**src/rtl/store_packer_pkg.sv**
```systemverilog
// Shared store encodings, FSM states and the alignment rule used by the store
// packer and the core decoder.
package store_packer_pkg;

   typedef enum logic [1:0] {
      OP_SW   = 2'b00,
      OP_SH   = 2'b01,
      OP_SB   = 2'b10,
      OP_RSVD = 2'b11
   } op_t;

   typedef enum logic [1:0] {
      S_IDLE  = 2'b00,
      S_RD    = 2'b01,
      S_MERGE = 2'b10,
      S_WR    = 2'b11
   } state_t;

   // A request is rejected when its address does not suit its size, or the op is reserved.
   function automatic logic misaligned(input op_t op, input logic [1:0] offset);
      logic bad;
      case (op)
         OP_SW:   bad = (offset != 2'b00);
         OP_SH:   bad = offset[0];
         OP_SB:   bad = 1'b0;
         default: bad = 1'b1;
      endcase
      return bad;
   endfunction

endpackage

```
**src/rtl/store_merge.sv**
```systemverilog
// Combinational byte/half-word merge of new store data into a word read from memory.
// Little-endian lanes: byte k sits at bits [8k+7:8k].
module store_merge
   import store_packer_pkg::*;
(
   input  logic [31:0] old_word,
   input  logic [15:0] data,
   input  op_t         op,
   input  logic [1:0]  offset,
   output logic [31:0] merged
);

   always_comb begin
      merged = old_word;
      case (op)
         OP_SB: begin
            case (offset)
               2'd0: merged[7:0]   = data[7:0];
               2'd1: merged[15:8]  = data[7:0];
               2'd2: merged[23:16] = data[7:0];
               2'd3: merged[31:24] = data[7:0];
               default: merged = old_word;
            endcase
         end
         OP_SH: begin
            if (offset[1])
               merged[31:16] = data;
            else
               merged[15:0] = data;
         end
         default: merged = old_word;
      endcase
   end

endmodule

```
**src/rtl/store_packer.sv**
```systemverilog
// Turns sw/sh/sb stores into full-word memory writes; sub-word stores use a
// read-modify-write through RD -> MERGE -> WR.
module store_packer
   import store_packer_pkg::*;
#(
   parameter int ADDR_W = 32
) (
   input  logic              clk,
   input  logic              reset,
   input  logic              req,
   input  logic [1:0]        op,
   input  logic [ADDR_W-1:0] addr,
   input  logic [31:0]       wdata,
   output logic              busy,
   output logic              done,
   output logic              err,
   output logic [ADDR_W-1:0] mem_addr,
   output logic              mem_re,
   input  logic [31:0]       mem_rdata,
   output logic              mem_we,
   output logic [31:0]       mem_wdata
);

   state_t      state;
   op_t         op_q;
   logic [1:0]  offset_q;
   logic [15:0] wdata_q;
   logic [31:0] merged;

   store_merge u_merge (
      .old_word (mem_rdata),
      .data     (wdata_q),
      .op       (op_q),
      .offset   (offset_q),
      .merged   (merged)
   );

   // WR behaves like IDLE for acceptance so a new store can start in the write cycle.
   always_ff @(posedge clk) begin
      if (reset) begin
         state     <= S_IDLE;
         op_q      <= OP_SW;
         offset_q  <= '0;
         wdata_q   <= '0;
         busy      <= 1'b0;
         done      <= 1'b0;
         err       <= 1'b0;
         mem_re    <= 1'b0;
         mem_we    <= 1'b0;
         mem_addr  <= '0;
         mem_wdata <= '0;
      end else begin
         done      <= 1'b0;
         err       <= 1'b0;
         mem_re    <= 1'b0;
         mem_we    <= 1'b0;
         mem_wdata <= '0;
         case (state)
            S_IDLE, S_WR: begin
               state    <= S_IDLE;
               busy     <= 1'b0;
               mem_addr <= '0;
               if (req) begin
                  op_q     <= op_t'(op);
                  offset_q <= addr[1:0];
                  wdata_q  <= wdata[15:0];
                  if (misaligned(op_t'(op), addr[1:0])) begin
                     done <= 1'b1;
                     err  <= 1'b1;
                  end else if (op_t'(op) == OP_SW) begin
                     state     <= S_WR;
                     mem_we    <= 1'b1;
                     mem_wdata <= wdata;
                     mem_addr  <= {addr[ADDR_W-1:2], 2'b00};
                     done      <= 1'b1;
                  end else begin
                     state    <= S_RD;
                     mem_re   <= 1'b1;
                     busy     <= 1'b1;
                     mem_addr <= {addr[ADDR_W-1:2], 2'b00};
                  end
               end
            end
            S_RD: begin
               state <= S_MERGE;
               busy  <= 1'b1;
            end
            S_MERGE: begin
               state     <= S_WR;
               busy      <= 1'b0;
               mem_we    <= 1'b1;
               mem_wdata <= merged;
               done      <= 1'b1;
            end
            default: state <= S_IDLE;
         endcase
      end
   end

endmodule

```
**config.mk**
```make
export PLATFORM = asap7
export DESIGN_NAME = store_packer
export DESIGN_NICKNAME = d
export VERILOG_FILES = /design/src/rtl/store_packer_pkg.sv /design/src/rtl/store_merge.sv /design/src/rtl/store_packer.sv
export SDC_FILE = /design/constraint.sdc
export NUM_CORES = 1
export LEC_CHECK = 0
export BUFFER_PORTS_ARGS = -buffer_cell BUFx2_ASAP7_75t_R
export CAP_MARGIN = 20
export CORE_MARGIN = 1.5
export CORE_UTILIZATION = 25
export CORNER = TC
export CTS_BUF_LIST = BUFx8_ASAP7_75t_R
export CTS_CLUSTER_DIAMETER = 40
export CTS_CLUSTER_SIZE = 28
export DETAILED_ROUTE_END_ITERATION = 7
export PLACE_DENSITY = 0.56
export SETUP_SLACK_MARGIN = 40.0
export SLEW_MARGIN = 20
export SYNTH_ARGS = -nofsm -noshare
export SYNTH_HDL_FRONTEND = slang
export SYNTH_SLANG_ARGS = --single-unit
```
**constraint.sdc**
```tcl
# times in ps, capacitances in fF
create_clock -name clk -period 350 [get_ports clk]
set_input_delay 52.5 -clock clk [delete_from_list [all_inputs] [get_ports clk]]
set_output_delay 52.5 -clock clk [all_outputs]
set_load 5 [all_outputs]
```
**asap7_excerpts/config.mk**
```make
# Excerpt of asap7/config.mk
# The design's config.mk overrides what is set with ?=.
export DONT_USE_CELLS          = *x1p*_ASAP7* *xp*_ASAP7*
export DONT_USE_CELLS          += SDF* ICG*
export MIN_ROUTING_LAYER       ?= M2
export MIN_CLK_ROUTING_LAYER   ?= M4
export MAX_ROUTING_LAYER       ?= M7
```
**asap7_excerpts/tech.lef**
```lef
# Excerpt of asap7/lef/asap7_tech_1x_201209.lef
LAYER M2
  TYPE ROUTING ;
  DIRECTION HORIZONTAL ;
  WIDTH 0.018 ;
  PITCH 0.045 0.036 ;
END M2
LAYER M3
  TYPE ROUTING ;
  DIRECTION VERTICAL ;
  PITCH 0.036 ;
  WIDTH 0.018 ;
END M3
LAYER M4
  TYPE ROUTING ;
  DIRECTION HORIZONTAL ;
  PITCH 0.048 ;
  WIDTH 0.024 ;
END M4
LAYER M5
  TYPE ROUTING ;
  DIRECTION VERTICAL ;
  PITCH 0.048 ;
  WIDTH 0.024 ;
END M5
LAYER M6
  TYPE ROUTING ;
  DIRECTION HORIZONTAL ;
  PITCH 0.064 ;
  WIDTH 0.032 ;
END M6
LAYER M7
  TYPE ROUTING ;
  DIRECTION VERTICAL ;
  PITCH 0.064 ;
  WIDTH 0.032 ;
  TYPE ROUTING ;
  DIRECTION VERTICAL ;
END M7
# Excerpt of asap7/lef/asap7sc7p5t_28_R_1x_220121a.lef
SITE asap7sc7p5t
  CLASS CORE ;
  SIZE 0.054 BY 0.270 ;
END asap7sc7p5t
```
**asap7_excerpts/setRC.tcl**
```tcl
# Excerpt of asap7/setRC.tcl
# Resistance in kohm and capacitance in fF, per um of wire. Final timing uses extracted values instead.
set_layer_rc -layer M2 -resistance 4.62311E-02 -capacitance 1.84542E-01
set_layer_rc -layer M3 -resistance 3.63251E-02 -capacitance 1.53955E-01
set_layer_rc -layer M4 -resistance 2.03083E-02 -capacitance 1.89434E-01
set_layer_rc -layer M5 -resistance 1.93005E-02 -capacitance 1.71593E-01
set_layer_rc -layer M6 -resistance 1.18619E-02 -capacitance 1.76146E-01
set_layer_rc -layer M7 -resistance 1.25311E-02 -capacitance 1.47030E-01
set_wire_rc -signal -resistance 3.23151E-02 -capacitance 1.73323E-01
set_wire_rc -clock -resistance 5.13971E-02 -capacitance 1.44549E-01
```
**asap7_excerpts/cells.lib**
```liberty
/* Parts of the Liberty data used for synthesis and timing (excerpt, values as in the source).
   Cells: for some kinds of gate, the type with the most instances after synthesis of run 1. It also
   covers part of the worst setup path after synthesis of run 1. Delay tables are given for some
   arcs of that path. Where several tables fit an arc's edges, the slowest sets its delay; tables
   that set no delay on this path are left out. All files have the units and conditions of the
   first. Other cells, attributes and tables are omitted. */
/* asap7/lib/NLDM/asap7sc7p5t_AO_RVT_TT_nldm_211120.lib.gz */
library (asap7sc7p5t_AO_RVT_TT_nldm_211120) {
  delay_model : table_lookup;
  capacitive_load_unit (1,ff);
  leakage_power_unit : "1pW";
  time_unit : "1ps";
  voltage_unit : "1V";
  input_threshold_pct_fall : 50;
  input_threshold_pct_rise : 50;
  nom_temperature : 25;
  nom_voltage : 0.7;
  output_threshold_pct_fall : 50;
  output_threshold_pct_rise : 50;
  slew_lower_threshold_pct_fall : 10;
  slew_lower_threshold_pct_rise : 10;
  slew_upper_threshold_pct_fall : 90;
  slew_upper_threshold_pct_rise : 90;
  operating_conditions (PVT_0P7V_25C) {
    process : 1;
    temperature : 25;
    voltage : 0.7;
  }
  cell (AO21x1_ASAP7_75t_R) {
    area : 0.08748;
    leakage_power () {
      value : 121.333;
    }
    pin (Y) {
      direction : output;
      function : "(A1 * A2) + (B)";
      max_capacitance : 46.08;
    }
    pin (A1) {
      direction : input;
      capacitance : 0.556025;
    }
    pin (A2) {
      direction : input;
      capacitance : 0.57002;
    }
    pin (B) {
      direction : input;
      capacitance : 0.570737;
    }
  }
}
/* asap7/lib/NLDM/asap7sc7p5t_INVBUF_RVT_TT_nldm_220122.lib.gz */
library (asap7sc7p5t_INVBUF_RVT_TT_nldm_211120) {
  lu_table_template (delay_template_7x7_x1) {
    variable_1 : input_net_transition;
    variable_2 : total_output_net_capacitance;
  }
  cell (BUFx3_ASAP7_75t_R) {
    area : 0.08748;
    pin (Y) {
      direction : output;
      function : "A";
      max_capacitance : 92.16;
      timing () {
        related_pin : "A";
        timing_sense : positive_unate;
        timing_type : combinational;
        cell_rise (delay_template_7x7_x1) {
          index_1 ("5, 10, 20, 40, 80, 160, 320");
          index_2 ("1.44, 2.88, 5.76, 11.52, 23.04, 46.08, 92.16");
          values ( \
            "15.3359, 17.743, 21.9643, 29.8402, 45.2127, 75.7325, 136.685", \
            "17.108, 19.5031, 23.7218, 31.6066, 46.9681, 77.5072, 138.462", \
            "20.3993, 22.7706, 26.961, 34.7612, 50.1283, 80.6707, 141.619", \
            "25.6271, 28.069, 32.3295, 40.228, 55.5787, 85.9752, 146.954", \
            "32.6833, 35.2581, 39.5581, 47.4627, 62.842, 93.3083, 154.336", \
            "41.9449, 44.8229, 49.3642, 57.2867, 72.6131, 103.187, 164.469", \
            "53.6869, 56.99, 62.0785, 70.2437, 85.4655, 115.86, 176.886" \
          );
        }
      }
    }
    pin (A) {
      direction : input;
      capacitance : 0.62959;
    }
  }
  cell (INVx1_ASAP7_75t_R) {
    area : 0.04374;
    leakage_power () {
      value : 51.1588;
    }
    pin (Y) {
      direction : output;
      function : "!A";
      max_capacitance : 46.08;
    }
    pin (A) {
      direction : input;
      capacitance : 0.619928;
    }
  }
}
/* asap7/lib/NLDM/asap7sc7p5t_SEQ_RVT_TT_nldm_220123.lib */
library (asap7sc7p5t_SEQ_RVT_TT_nldm_220123) {
  cell (DFFHQNx1_ASAP7_75t_R) {
    area : 0.2916;
    leakage_power () {
      value : 229.737;
    }
    pin (QN) {
      direction : output;
      function : "IQN";
      max_capacitance : 46.08;
    }
    pin (CLK) {
      direction : input;
      capacitance : 0.474736;
    }
    pin (D) {
      direction : input;
      capacitance : 0.558822;
    }
    ff (IQN,IQNN) {
      clocked_on : "CLK";
      next_state : "!D";
    }
  }
}
/* asap7/lib/NLDM/asap7sc7p5t_SIMPLE_RVT_TT_nldm_211120.lib.gz */
library (asap7sc7p5t_SIMPLE_RVT_TT_nldm_211120) {
  lu_table_template (delay_template_7x7_x1) {
    variable_1 : input_net_transition;
    variable_2 : total_output_net_capacitance;
  }
  cell (NAND2x2_ASAP7_75t_R) {
    area : 0.1458;
    pin (Y) {
      direction : output;
      function : "(!A) + (!B)";
      max_capacitance : 92.16;
      timing () {
        related_pin : "B";
        timing_sense : negative_unate;
        timing_type : combinational;
        cell_fall (delay_template_7x7_x1) {
          index_1 ("5, 10, 20, 40, 80, 160, 320");
          index_2 ("1.44, 2.88, 5.76, 11.52, 23.04, 46.08, 92.16");
          values ( \
            "6.6907, 8.81824, 12.998, 21.2762, 37.8452, 70.8431, 136.907", \
            "8.28015, 10.4692, 14.6821, 22.9604, 39.4887, 72.4821, 138.552", \
            "10.3667, 13.2746, 17.8812, 26.0806, 42.7069, 75.7396, 141.691", \
            "13.0418, 17.0663, 23.338, 32.9277, 49.4609, 82.2981, 148.243", \
            "16.1875, 21.5632, 30.1308, 43.3229, 62.8955, 95.7651, 161.889", \
            "19.5109, 26.8865, 38.7054, 56.6255, 83.0097, 122.877, 189.065", \
            "21.7025, 32.0302, 47.9906, 72.6383, 109.152, 162.403, 242.43" \
          );
        }
      }
    }
    pin (A) {
      direction : input;
      capacitance : 1.92205;
    }
    pin (B) {
      direction : input;
      capacitance : 2.03952;
    }
  }
  cell (XNOR2x2_ASAP7_75t_R) {
    area : 0.16038;
    pin (Y) {
      direction : output;
      function : "(A * B) + (!A * !B)";
      max_capacitance : 92.16;
      timing () {
        related_pin : "A";
        timing_sense : negative_unate;
        timing_type : combinational;
        when : "!B";
        cell_rise (delay_template_7x7_x1) {
          index_1 ("5, 10, 20, 40, 80, 160, 320");
          index_2 ("1.44, 2.88, 5.76, 11.52, 23.04, 46.08, 92.16");
          values ( \
            "28.9337, 32.2517, 38.2546, 49.8189, 72.6851, 118.278, 209.394", \
            "30.276, 33.5852, 39.6059, 51.1662, 74.0161, 119.601, 210.722", \
            "32.8098, 36.1155, 42.1273, 53.6845, 76.5503, 122.143, 213.258", \
            "36.9053, 40.2208, 46.2383, 57.7968, 80.6537, 126.248, 217.367", \
            "42.6232, 45.9272, 51.9456, 63.5697, 86.4447, 132.03, 223.129", \
            "50.4936, 53.8069, 59.8415, 71.4536, 94.323, 139.968, 231.065", \
            "61.3151, 64.664, 70.7141, 82.2829, 105.116, 150.627, 241.484" \
          );
        }
      }
    }
    pin (A) {
      direction : input;
      capacitance : 0.972655;
    }
    pin (B) {
      direction : input;
      capacitance : 0.940348;
    }
  }
}
```
**After elaboration in Yosys (flattened, before gate mapping)**

Cells that the tools add are included.

- Muxes and demuxes: 33
- Eq/ne operators: 10
- Bitwise logic cells: 2
- Reductions and logical operators: 8

Operators by type and width:

| cell | count |
|---|---|
| 32-bit two-way mux | 5 |
| 32-bit case mux with 2 select lines | 2 |
| 16-bit two-way mux | 2 |
| 8-bit two-way mux | 4 |
| 2-bit equality test (second input constant) | 6 |
| 1-bit two-way mux | 12 |
| 2-bit by 1-bit equality test with 1-bit output (second input constant) | 4 |
| 2-bit zero test | 3 |
| 2-bit two-way mux | 3 |
| 1-bit case mux with 3 select lines | 2 |
| 2-bit case mux with 3 select lines | 1 |
| 1-bit case mux with 2 select lines | 2 |
| 2-bit OR reduction | 2 |
| 3-bit OR reduction | 1 |
| 1-bit NOT | 2 |
| 2-bit AND reduction | 1 |
| 2-bit nonzero test | 1 |

- Output and inout bits: 69
- Flip-flop bits (word level): 91
- Word-level logic and storage cells: 64

**Depth between registers and ports, before layout**

Gate-level depths: netlist of run 1.

- Word-level depth: 8
- Depth in mapped cells: 7
- Mapped depth without buffers: 5

**Modules after synthesis**

From an unflattened synthesis of run 1, not the netlist that was laid out.

- Cells, all modules: 511
- Area, all modules: 65.770 µm²

By module, submodules not included:

| module | cells each | times used | area an instance (µm²) | sequential area each (µm²) |
|---|---|---|---|---|
| store_packer | 337 | 1 | 47.225 | 25.952 |
| store_merge | 174 | 1 | 18.546 | 0.000 |

**Worst setup path before layout of run 1**

OpenSTA, ideal clock, no wires.

- Path type: register to register
- Start: register state[0]
- End: register mem_wdata[14]
- Buffers on the path: 1
- Setup time: 18.3 ps
- Arrival time: 252.0 ps
- Slack: 79.7 ps
- Cell stages (with the launch flop): 7
- Path through: DFFHQNx1 -> XNOR2x2 -> NAND2x2 -> OR4x1 -> NOR2x2 -> BUFx3 -> AO22x2

- Longest elaborated chain between the ends: 3
- Elaborated cells on any way between the ends: 5
- Classes of those cells: eq/ne (2); mux (1); reduce/logical (2)

RTL lines:

| element | RTL line | text |
|---|---|---|
| start, declared | store_packer.sv:24 | `state_t state;` |
| start signal, assigned | store_packer.sv:41 | `state <= S_IDLE;` |
| start signal, assigned | store_packer.sv:60 | `state <= S_IDLE;` |
| start signal, assigned | store_packer.sv:71 | `state <= S_WR;` |
| 2-bit equality test or 2-bit zero test (tied branches) | store_packer.sv:58 | `case (state)` |
| 2-bit OR reduction | store_packer.sv:58 |  |
| 32-bit case mux with 2 select lines (*) | store_packer.sv:58 |  |
| end signal, assigned | store_packer.sv:73 | `mem_wdata <= wdata;` |
| end signal, assigned | store_packer.sv:92 | `mem_wdata <= merged;` |
| end, declared | store_packer.sv:21 | `output logic [31:0] mem_wdata` |

Mark *: on every way between the ends. The rest lies on a longest branch, timed or not.
A chain may end at the register's enable or synchronous reset.

**Worst setup path after layout of run 1**

- Start: register state[0]
- End: register mem_wdata[22]

Same word-level chain as after synthesis.

**The excerpt's cells in the synthesized netlist of run 1**

Cells by type:

| cell type | count | area of all instances (µm²) |
|---|---|---|
| INVx1 | 92 | 4.024 |
| DFFHQNx1 | 89 | 25.952 |
| AO21x1 | 63 | 5.511 |
| XNOR2x2 | 1 | 0.160 |
| NAND2x2 | 1 | 0.146 |
| BUFx3 | 1 | 0.087 |
| other types (22) | 238 | 25.194 |
| all cells | 485 | 61.076 |

**Worst setup path after synthesis of run 1, arc by arc**

OpenSTA, ideal clock, no wires.

- Path type: register to register
- Launch clock arrival: 0.0 ps

Arcs:

| cell type | pins | edges | input transition (ps) | fanout | load (fF) | arc delay (ps) | arrival at the output (ps) |
|---|---|---|---|---|---|---|---|
| DFFHQNx1 | CLK to QN | rise to fall | 0.0 | 5 | 4.20 | 62.9 | 62.9 |
| XNOR2x2 | A to Y | fall to rise | 43.3 | 6 | 5.22 | 45.6 | 108.5 |
| NAND2x2 | B to Y | rise to fall | 28.8 | 5 | 2.69 | 14.5 | 123.0 |
| OR4x1 | C to Y | fall to fall | 16.7 | 3 | 3.97 | 53.2 | 176.2 |
| NOR2x2 | B to Y | fall to rise | 35.7 | 5 | 3.92 | 22.1 | 198.3 |
| BUFx3 | A to Y | rise to rise | 27.9 | 10 | 5.52 | 28.7 | 227.0 |
| AO22x2 | A2 to Y | rise to rise | 20.6 | 1 | 0.56 | 25.0 | 252.0 |

- Arrival time: 252.0 ps
- Data required time: 331.7 ps
- Slack: 79.7 ps

==> impl_metrics.json, run 1 <==
{
  "outcome": "finished, final reports clean",
  "drtIter0Drc": 114,
  "cts_max_path_buffers": 2,
  "diodes": 0,
  "reg2reg_from": "state[0]",
  "synth_ff_type": "DFFHQNx1",
  "dr_wl_m3_um": 744,
  "power.leakage_nw": 69.4,
  "multi_input_area_um2": 28.5,
  "avgSynthCellArea_um2": 0.126,
  "layout-drive-gt1-share_pct": 45.9,
  "viasPerCell": 6.58,
  "rsz0062_at_grt": "false",
  "rows": 57,
  "wl_m4_um": 177,
  "cts_tree": "built",
  "cp-start-kind": "flop",
  "grt_pass1_wl_mm": 2.65,
  "setup_violations": 0,
  "yosysTopAreaCell": "DFFHQNx1",
  "synth-async-reset-ratio_pct": 0,
  "worstPathRequired_ps": 394,
  "ios": 170,
  "ys_ff_latch": 89,
  "hold_depth": 2,
  "wirelength_mm": 1.81,
  "worstPathMaxFanout": 13,
  "rrSetupSlack_ps": 53,
  "die_height_um": 18.6,
  "cap_violations": 0,
  "min_to": "mem_addr[24]",
  "worstPathArrival_ps": 342,
  "cts_buffers": 9,
  "drc_errors": 0,
  "dieArea_um2": 347,
  "core_area_um2": 240,
  "synth_warnings": 1,
  "layout.nets": 747,
  "final_common_cell": "BUFx2",
  "hold_viol": 0,
  "track_usage_pct": 6.18,
  "dr_total_vias": 5032,
  "fp.dieW_um": 18.6,
  "irDropWorstVdd_uv": 2460,
  "ant_nets": 0,
  "clock-root-buffer": "BUFx8",
  "final_cell_mix": "BUFx2, INVx1, DFFHQNx1, AO21x1, OA21x2",
  "numPortBuffers": 167,
  "clock_sinks": 89,
  "reg2reg_depth": 6,
  "dp_hpwl_mm": 1.38,
  "netlist_area_um2": 61.1,
  "hold_path_class": "in -> reg",
  "gp_congestion": 0.551,
  "timing.rr.end": "mem_wdata[22]",
  "final.period_utilization_pct": 84.9,
  "area_growth_pct": 27.8,
  "grt_pass1_vias": 4657,
  "path_clk_slew_ps": 21,
  "drt-m2-wl_um": 722,
  "ys_top_cells_by_area": "DFFHQNx1, AO21x1, INVx1, AO22x1, OA21x2",
  "synth_top_area_share_pct": 42.5,
  "crit_type": "reg -> reg",
  "ys_types": 28,
  "synth_seq_area_share_pct": 42.5,
  "grt_start_max_net_pins": 31,
  "slew_headroom_pct": 70.9,
  "clk_latency_ps": 57,
  "finalSetupTns_ps": 0,
  "power_density_nw_per_um2": 10400,
  "nFillCells": 1189,
  "grt_overflow_total": 0,
  "fmax_mhz": 3370,
  "layout_min_cycle_time_ps": 297,
  "hold_start": "addr[24]",
  "drtPass1Iterations": 4,
  "regArea_um2": 26.0,
  "syn_inst": 485,
  "dp_cells": 745,
  "end_kind": "flop",
  "final-instance-count-excl-fill": 765,
  "drv_slew": 0,
  "initial_core_util_pct": 25.4,
  "cts_max_level": 3,
  "wire_per_inst_um": 2.36,
  "finClkSkew_ps": 3.73,
  "tightest_slew_ps": 93.1
}
[final cells by class]
class,count,area share (%)
inverters,92,5.16
clock buffers,9,2.02
tie cells,2,0.112
well taps,114,4.26
clock inverters,7,1.14
multi-input cells,269,36.5
repair buffers,183,17.5
flip-flops and latches,89,33.3
[Yosys cell counts, types with 2 or more instances]
library cell / instances
AND3x1: 17
AO22x1: 30
OR3x1: 12
DFFHQNx1: 89
AOI21x1: 4
AND2x2: 9
BUFx2: 32
OA21x2: 37
AO22x2: 16
OA211x2: 21
OR4x1: 2
NAND2x1: 20
NOR2x1: 4
OAI21x1: 2
AO32x2: 13
INVx1: 92
AO32x1: 11
AO21x1: 63
BUFx6f: 2
[cells by family after synthesis]
group,after synthesis,share of synthesized area [%]
XOR/XNOR,1,0.263
AO/OA/AOI/OAI,199,36.0
flip-flops,89,42.5
AND/OR/NAND/NOR,68,10.1
other,1,0.0716
buffers and inverters,127,11.0
[metrics by stage]
stage                     util (%)  instance area (um2)  hold slack, ps  power, mW  worst slack [ps]
after floorplan                  -                 61.1            59.5      0.550              79.7
after global placement        31.2                 75.0            63.4      0.608              28.9
after detailed placement      31.2                 75.0            63.5      0.607              25.7
after CTS                     32.3                 77.7            13.1      0.820              40.4
after global routing          32.5                 78.0            11.1      0.842              44.7
final                         32.5                 78.0            14.9      0.814              52.9
[state kept, by name, indices dropped and copies added (netlist names)]
name,cells
wdata_q,16
state,2
offset_q,2
mem_re,1
done,1
busy,1
mem_addr,30
op_q,2
err,1
mem_we,1
mem_wdata,32
[routing by layer]
| layer | global-route usage (%) | vias to the layer above | part of all wire (%) |
|---|---|---|---|
| M1 | - | 2002 | - |
| M2 | 13.7 | 2589 | 40 |
| M3 | 10.6 | 319 | 41 |
| M4 | 2.79 | 122 | 9.8 |
| M5 | 3.53 | 0 | 8.9 |
| M6 | 0 | 0 | 0 |
| M7 | 0 | - | 0 |
[worst max-delay path, stage by stage (launching register included)]
cell,delay (ps)
DFFHQNx1,70
XNOR2x2,54
NAND2x2,13
OR4x1,67
NOR2x2,21
BUFx6f,24
AO32x2,31
[report_power, final]
group / switching [mW] / internal (mW)
registers: 0.0151 / 0.338
clock network: 0.120 / 0.0995
logic: 0.132 / 0.110
total: 0.267 / 0.548
[worst max path at each step]
| stage | end | cells past startpoint | from |
|---|---|---|---|
| 2_1_floorplan | mem_wdata[14] | 6 | state[0] |
| 3_3_place_gp | mem_wdata[21] | 5 | state[0] |
| 3_5_place_dp | mem_wdata[23] | 5 | state[0] |
| 4_1_cts | mem_wdata[7] | 5 | state[0] |
| 5_1_grt | mem_wdata[17] | 6 | state[0] |
| 6_report | mem_wdata[22] | 6 | state[0] |
[what timing repair did]
item                       CTS  global route
setup buffers                0             3
hold buffers                 0             0
pin swaps                    1             2
gates cloned                 1             0
resized for setup            1             0
setup endpoints to repair   31            29
Note: power is estimated with default switching activity, not from simulation.
==> run 2, diff against run 1 <==
PLACE_DENSITY = 0.58   (was 0.56)
clock period = 250 ps   (was 350 ps; I/O delays follow)
==> run 2 against run 1 <==
- clock skew down 0.86 ps
- total power up 49%
- final area rose by 7.0%
- clock power is 46% higher
- first-iteration DRC count increased by 20%
- fmax up 26%
- die area unchanged
- wire length rose by 3.9%
- via count grew 6.6%
- global-route usage up 0.11 points
- register-to-register slack got worse by 39 ps
- sequential share of layout area decreased by 2.2 points
==> impl_metrics.json, run 2 (same netlist as run 1, synthesis figures left out) <==
{
  "irDropWorstVdd_uv": 3400,
  "drtPass1Iterations": 4,
  "drv_slew": 0,
  "dr_total_vias": 5366,
  "core_area_um2": 240,
  "final_cell_mix": "BUFx2, INVx1, DFFHQNx1, AO21x1, OA21x2",
  "stdcell_area_um2": 83.5,
  "largest_reg_flops": 32,
  "viasPerCell": 6.58,
  "layout_min_cycle_time_ps": 236,
  "gp_congestion": 0.570,
  "numPortBuffers": 167,
  "regArea_um2": 26.0,
  "crit_family": "compound AO/OA/AOI/OAI gates",
  "grt_pass1_wl_mm": 2.71,
  "wirelength_mm": 1.88,
  "fmax_mhz": 4240,
  "tightest_slew_ps": 60.0,
  "ant_nets": 0,
  "layout.nets": 798,
  "finClkSkew_ps": 2.86,
  "end_kind": "flop",
  "worstPathRequired_ps": 301,
  "track_usage_pct": 6.29,
  "wire_per_inst_um": 2.30,
  "slew_headroom_pct": 81.3,
  "hold_viol": 0,
  "path_clk_slew_ps": 19,
  "cts_buffers": 9,
  "layout-drive-gt1-share_pct": 50.4,
  "total_power_mw": 1.21,
  "power.leakage_nw": 77.9,
  "dp_hpwl_mm": 1.40,
  "grt_overflow_total": 0,
  "cts_max_level": 3,
  "dp_slack_ps": 3.67,
  "clk_latency_ps": 55,
  "hold_path_class": "in -> reg",
  "multi_input_area_um2": 28.6,
  "drtIter0Drc": 137,
  "ios": 170,
  "final.period_utilization_pct": 94.4,
  "largest_register": "mem_wdata",
  "cts_max_path_buffers": 2,
  "worstPathArrival_ps": 287,
  "final-instance-count-excl-fill": 816,
  "worstPathMaxFanout": 5,
  "setup_violations": 0,
  "cap_violations": 0,
  "diodes": 0,
  "nFillCells": 1242,
  "rsz0062_at_grt": "true",
  "cp-start-kind": "flop",
  "clock_sinks": 89,
  "drc_errors": 0,
  "power_density_nw_per_um2": 14500,
  "dieArea_um2": 347,
  "setup_ws_ps": 14.0,
  "cp_cell_sequence": "BUFx6f, OA21x2, AO21x1, AO32x1, AO221x1, AO22x2",
  "cts_tree": "built",
  "outcome": "finished, final reports clean",
  "crit_slowest_cell": "DFFHQNx1",
  "fp.dieW_um": 18.6,
  "largestRegisters": "mem_wdata (32), mem_addr (30), wdata_q (16)",
  "crit_type": "reg -> reg",
  "crit_path_max_incr_delay_ps": 70,
  "dp_cells": 762,
  "finalSetupTns_ps": 0,
  "final_common_cell": "BUFx2",
  "grt_start_max_net_pins": 31,
  "die_height_um": 18.6,
  "rows": 57,
  "cp.buffers_inverters": 1,
  "area_growth_pct": 36.7,
  "clock-root-buffer": "BUFx8",
  "initial_core_util_pct": 25.4,
  "grt_pass1_vias": 4975,
  "placed_cell_area_um2": 76.9
}
[run 2: path summary, 6_finish.rpt]
| kind | from | to | slack [ps] | depth (start not counted) |
|---|---|---|---|---|
| hold reg to reg | mem_addr[20] | mem_addr[20] | 64 | 2 |
| hold / removal | wdata[26] | mem_wdata[26] | 3 | 2 |
| setup / recovery | offset_q[0] | mem_wdata[31] | 14 | 6 |
| setup reg to reg | offset_q[0] | mem_wdata[31] | 14 | 6 |
[run 2: cell type report]
cell class	count	area share (%)
multi-input combinational	268	34.3
sequential	89	31.1
timing repair buffer	235	22.6
inverter	92	4.84
tap	114	3.98
clock buffer	10	2.09
clock inverter	6	0.978
tie	2	0.105
[run 2: what timing repair did]
item	4_1_cts	5_1_grt
gates cloned	4	1
endpoints found under the setup margin	84	84
hold buffers	18	10
hold endpoints to repair	18	10
pin swaps	1	0
setup buffers	4	1
resized for setup	20	9
[run 2: routing by layer]
layer	share of wire [%]	track usage (%)	routed length, um
M4	9.0	2.45	169
M2	40	14.1	752
M5	8.4	3.48	158
M3	42	11.1	795
M6	0	0	0
M7	0	0	0
[run 2: stage by stage]
step	utilization (%)	hold WS [ps]
after global routing	34.8	-0.137
final	34.8	2.84
after floorplan	-	44.1
after global placement	32.0	63.2
after CTS	34.3	0.280
after detailed placement	32.0	63.2
[run 2: power by group]
group / internal (mW) / leakage [nW] / total, mW / switching (mW)
Clock: 0.151 / 3.14 / 0.319 / 0.168
Sequential: 0.474 / 19.8 / 0.490 / 0.0164
Combinational: 0.200 / 55.0 / 0.405 / 0.204
Total: 0.825 / 77.9 / 1.21 / 0.389
==> run 3, diff against run 2 <==
CTS_BUF_LIST = BUFx2_ASAP7_75t_R   (was BUFx8_ASAP7_75t_R)
HOLD_SLACK_MARGIN = 2.0   (was not set)
==> run 3 against run 2 <==
- final area is 12% higher
- first-iteration DRC count is 7.3% higher
- die area stayed put
- critical path type unchanged
==> impl_metrics.json, run 3 (same netlist as run 1, synthesis figures left out) <==
{
  "outcome": "finished, final reports clean",
  "wire_per_inst_um": 2.08,
  "hold_viol": 0,
  "largest_register": "mem_wdata",
  "nFillCells": 1244,
  "cts_tree": "built",
  "drc_errors": 0,
  "grt_pass1_wl_mm": 2.90,
  "rsz0062_at_grt": "true",
  "drtIter0Drc": 147,
  "clk_latency_ps": 73,
  "ios": 170,
  "numPortBuffers": 167,
  "setup_violations": 0,
  "viasPerCell": 6.26,
  "irDropWorstVdd_uv": 2980,
  "cts_buffers": 9,
  "cap_violations": 0,
  "track_usage_pct": 6.64,
  "dieArea_um2": 347,
  "cts_max_level": 3,
  "cp-start-kind": "flop",
  "utilization_pct": 39.0,
  "slew_headroom_pct": 78.1,
  "regArea_um2": 26.0,
  "fp.dieW_um": 18.6,
  "clock-root-buffer": "BUFx2",
  "worstPathRequired_ps": 308,
  "rows": 57,
  "cts_max_path_buffers": 2,
  "crit_type": "reg -> reg",
  "largestRegisters": "mem_wdata (32), mem_addr (30), wdata_q (16)",
  "largest_reg_flops": 32,
  "dp_slack_ps": 3.67,
  "placed_cell_area_um2": 76.9,
  "dp_hpwl_mm": 1.40,
  "finClkSkew_ps": 7.99,
  "power.leakage_nw": 90.4,
  "wirelength_mm": 1.98,
  "end_kind": "flop",
  "clock_sinks": 89,
  "grt_overflow_total": 0,
  "worstPathMaxFanout": 19,
  "final.period_utilization_pct": 97.7,
  "ant_nets": 0,
  "stdcell_area_um2": 93.6,
  "area_growth_pct": 53.3,
  "worstPathArrival_ps": 302,
  "grt_pass1_vias": 5610,
  "layout_min_cycle_time_ps": 244,
  "grt_start_max_net_pins": 31,
  "tightest_slew_ps": 69.9,
  "fmax_mhz": 4090,
  "path_clk_slew_ps": 48,
  "power_density_nw_per_um2": 12400,
  "final_common_cell": "BUFx2",
  "drtPass1Iterations": 4,
  "die_height_um": 18.6,
  "setup_ws_ps": 5.73,
  "initial_core_util_pct": 25.4,
  "layout-drive-gt1-share_pct": 58.5,
  "layout.nets": 935,
  "drv_slew": 0,
  "diodes": 0,
  "final_cell_mix": "BUFx2, INVx1, BUFx3, DFFHQNx1, AO21x1",
  "multi_input_area_um2": 28.6,
  "hold_path_class": "in -> reg",
  "gp_congestion": 0.570,
  "core_area_um2": 240,
  "dr_total_vias": 5967
}
[run 3: cell count changes in the layout (fill, tap and decap cells not counted)]
cell,before,now
AO22x2,16,17
AO22x1,30,29
AND2x4,2,1
BUFx6f,11,14
BUFx3,25,92
BUFx2,195,271
AND2x2,7,8
INVx1,91,92
BUFx8,10,0
[run 3: final timing paths]
path / start / to / slack [ps] / cells after the start
max: state[0] / mem_wdata[4] / 6 / 6
max reg2reg: state[0] / mem_wdata[4] / 6 / 6
min reg2reg: mem_addr[21] / mem_addr[21] / 63 / 2
min: wdata[13] / wdata_q[13] / 9 / 3
[run 3: metal layers]
metal | GRT usage (%) | vias up | wire (um) | share of wire, %
M6 | 0 | 0 | 0 | 0
M2 | 14.9 | 3088 | 790 | 40
M4 | 2.21 | 124 | 159 | 8.0
M1 | - | 2377 | - | -
M3 | 12.6 | 378 | 888 | 45
M5 | 2.90 | 0 | 143 | 7.2
M7 | 0 | - | 0 | 0
[run 3: where the power goes]
part           internal [mW]  total [mW]  switching (mW)
clock                 0.0531       0.219           0.166
sequential             0.470       0.487          0.0163
combinational          0.237       0.453           0.216
[run 3: critical path: stages (launching register included)]
cell,delay (ps)
DFFHQNx1,64
XNOR2x2,37
NAND2x2,10
OR4x1,44
NOR2x2,16
BUFx6f,24
AO32x2,31
[run 3: layout make-up]
| cell class | instances | area share [%] |
|---|---|---|
| timing repair buffer | 372 | 32.1 |
| multi-input combinational | 268 | 30.5 |
| sequential | 89 | 27.7 |
| inverter | 92 | 4.30 |
| tap | 114 | 3.55 |
| clock inverter | 7 | 0.935 |
| clock buffer | 9 | 0.701 |
| tie | 2 | 0.0935 |
[run 3: per-stage QoR]
stage / power (mW) / std cells / hold slack [ps] / TNS (ps)
4_1_cts: 1.15 / 929 / 2.34 / 0
5_1_grt: 1.20 / 953 / 2.22 / -1.77
3_5_place_dp: 0.868 / 762 / 63.2 / 0
3_3_place_gp: 0.869 / 762 / 63.2 / 0
2_1_floorplan: 0.771 / 486 / 44.1 / -350
6_report: 1.16 / 953 / 9.37 / 0
[run 3: repair_timing]
item / 4_1_cts / 5_1_grt
gates cloned: 4 / 2
endpoints found under the hold margin: 86 / 21
pin swaps: 1 / 0
gates resized for setup: 73 / 25
hold buffers: 141 / 21
setup endpoints to repair: 137 / 153
setup buffers: 6 / 1
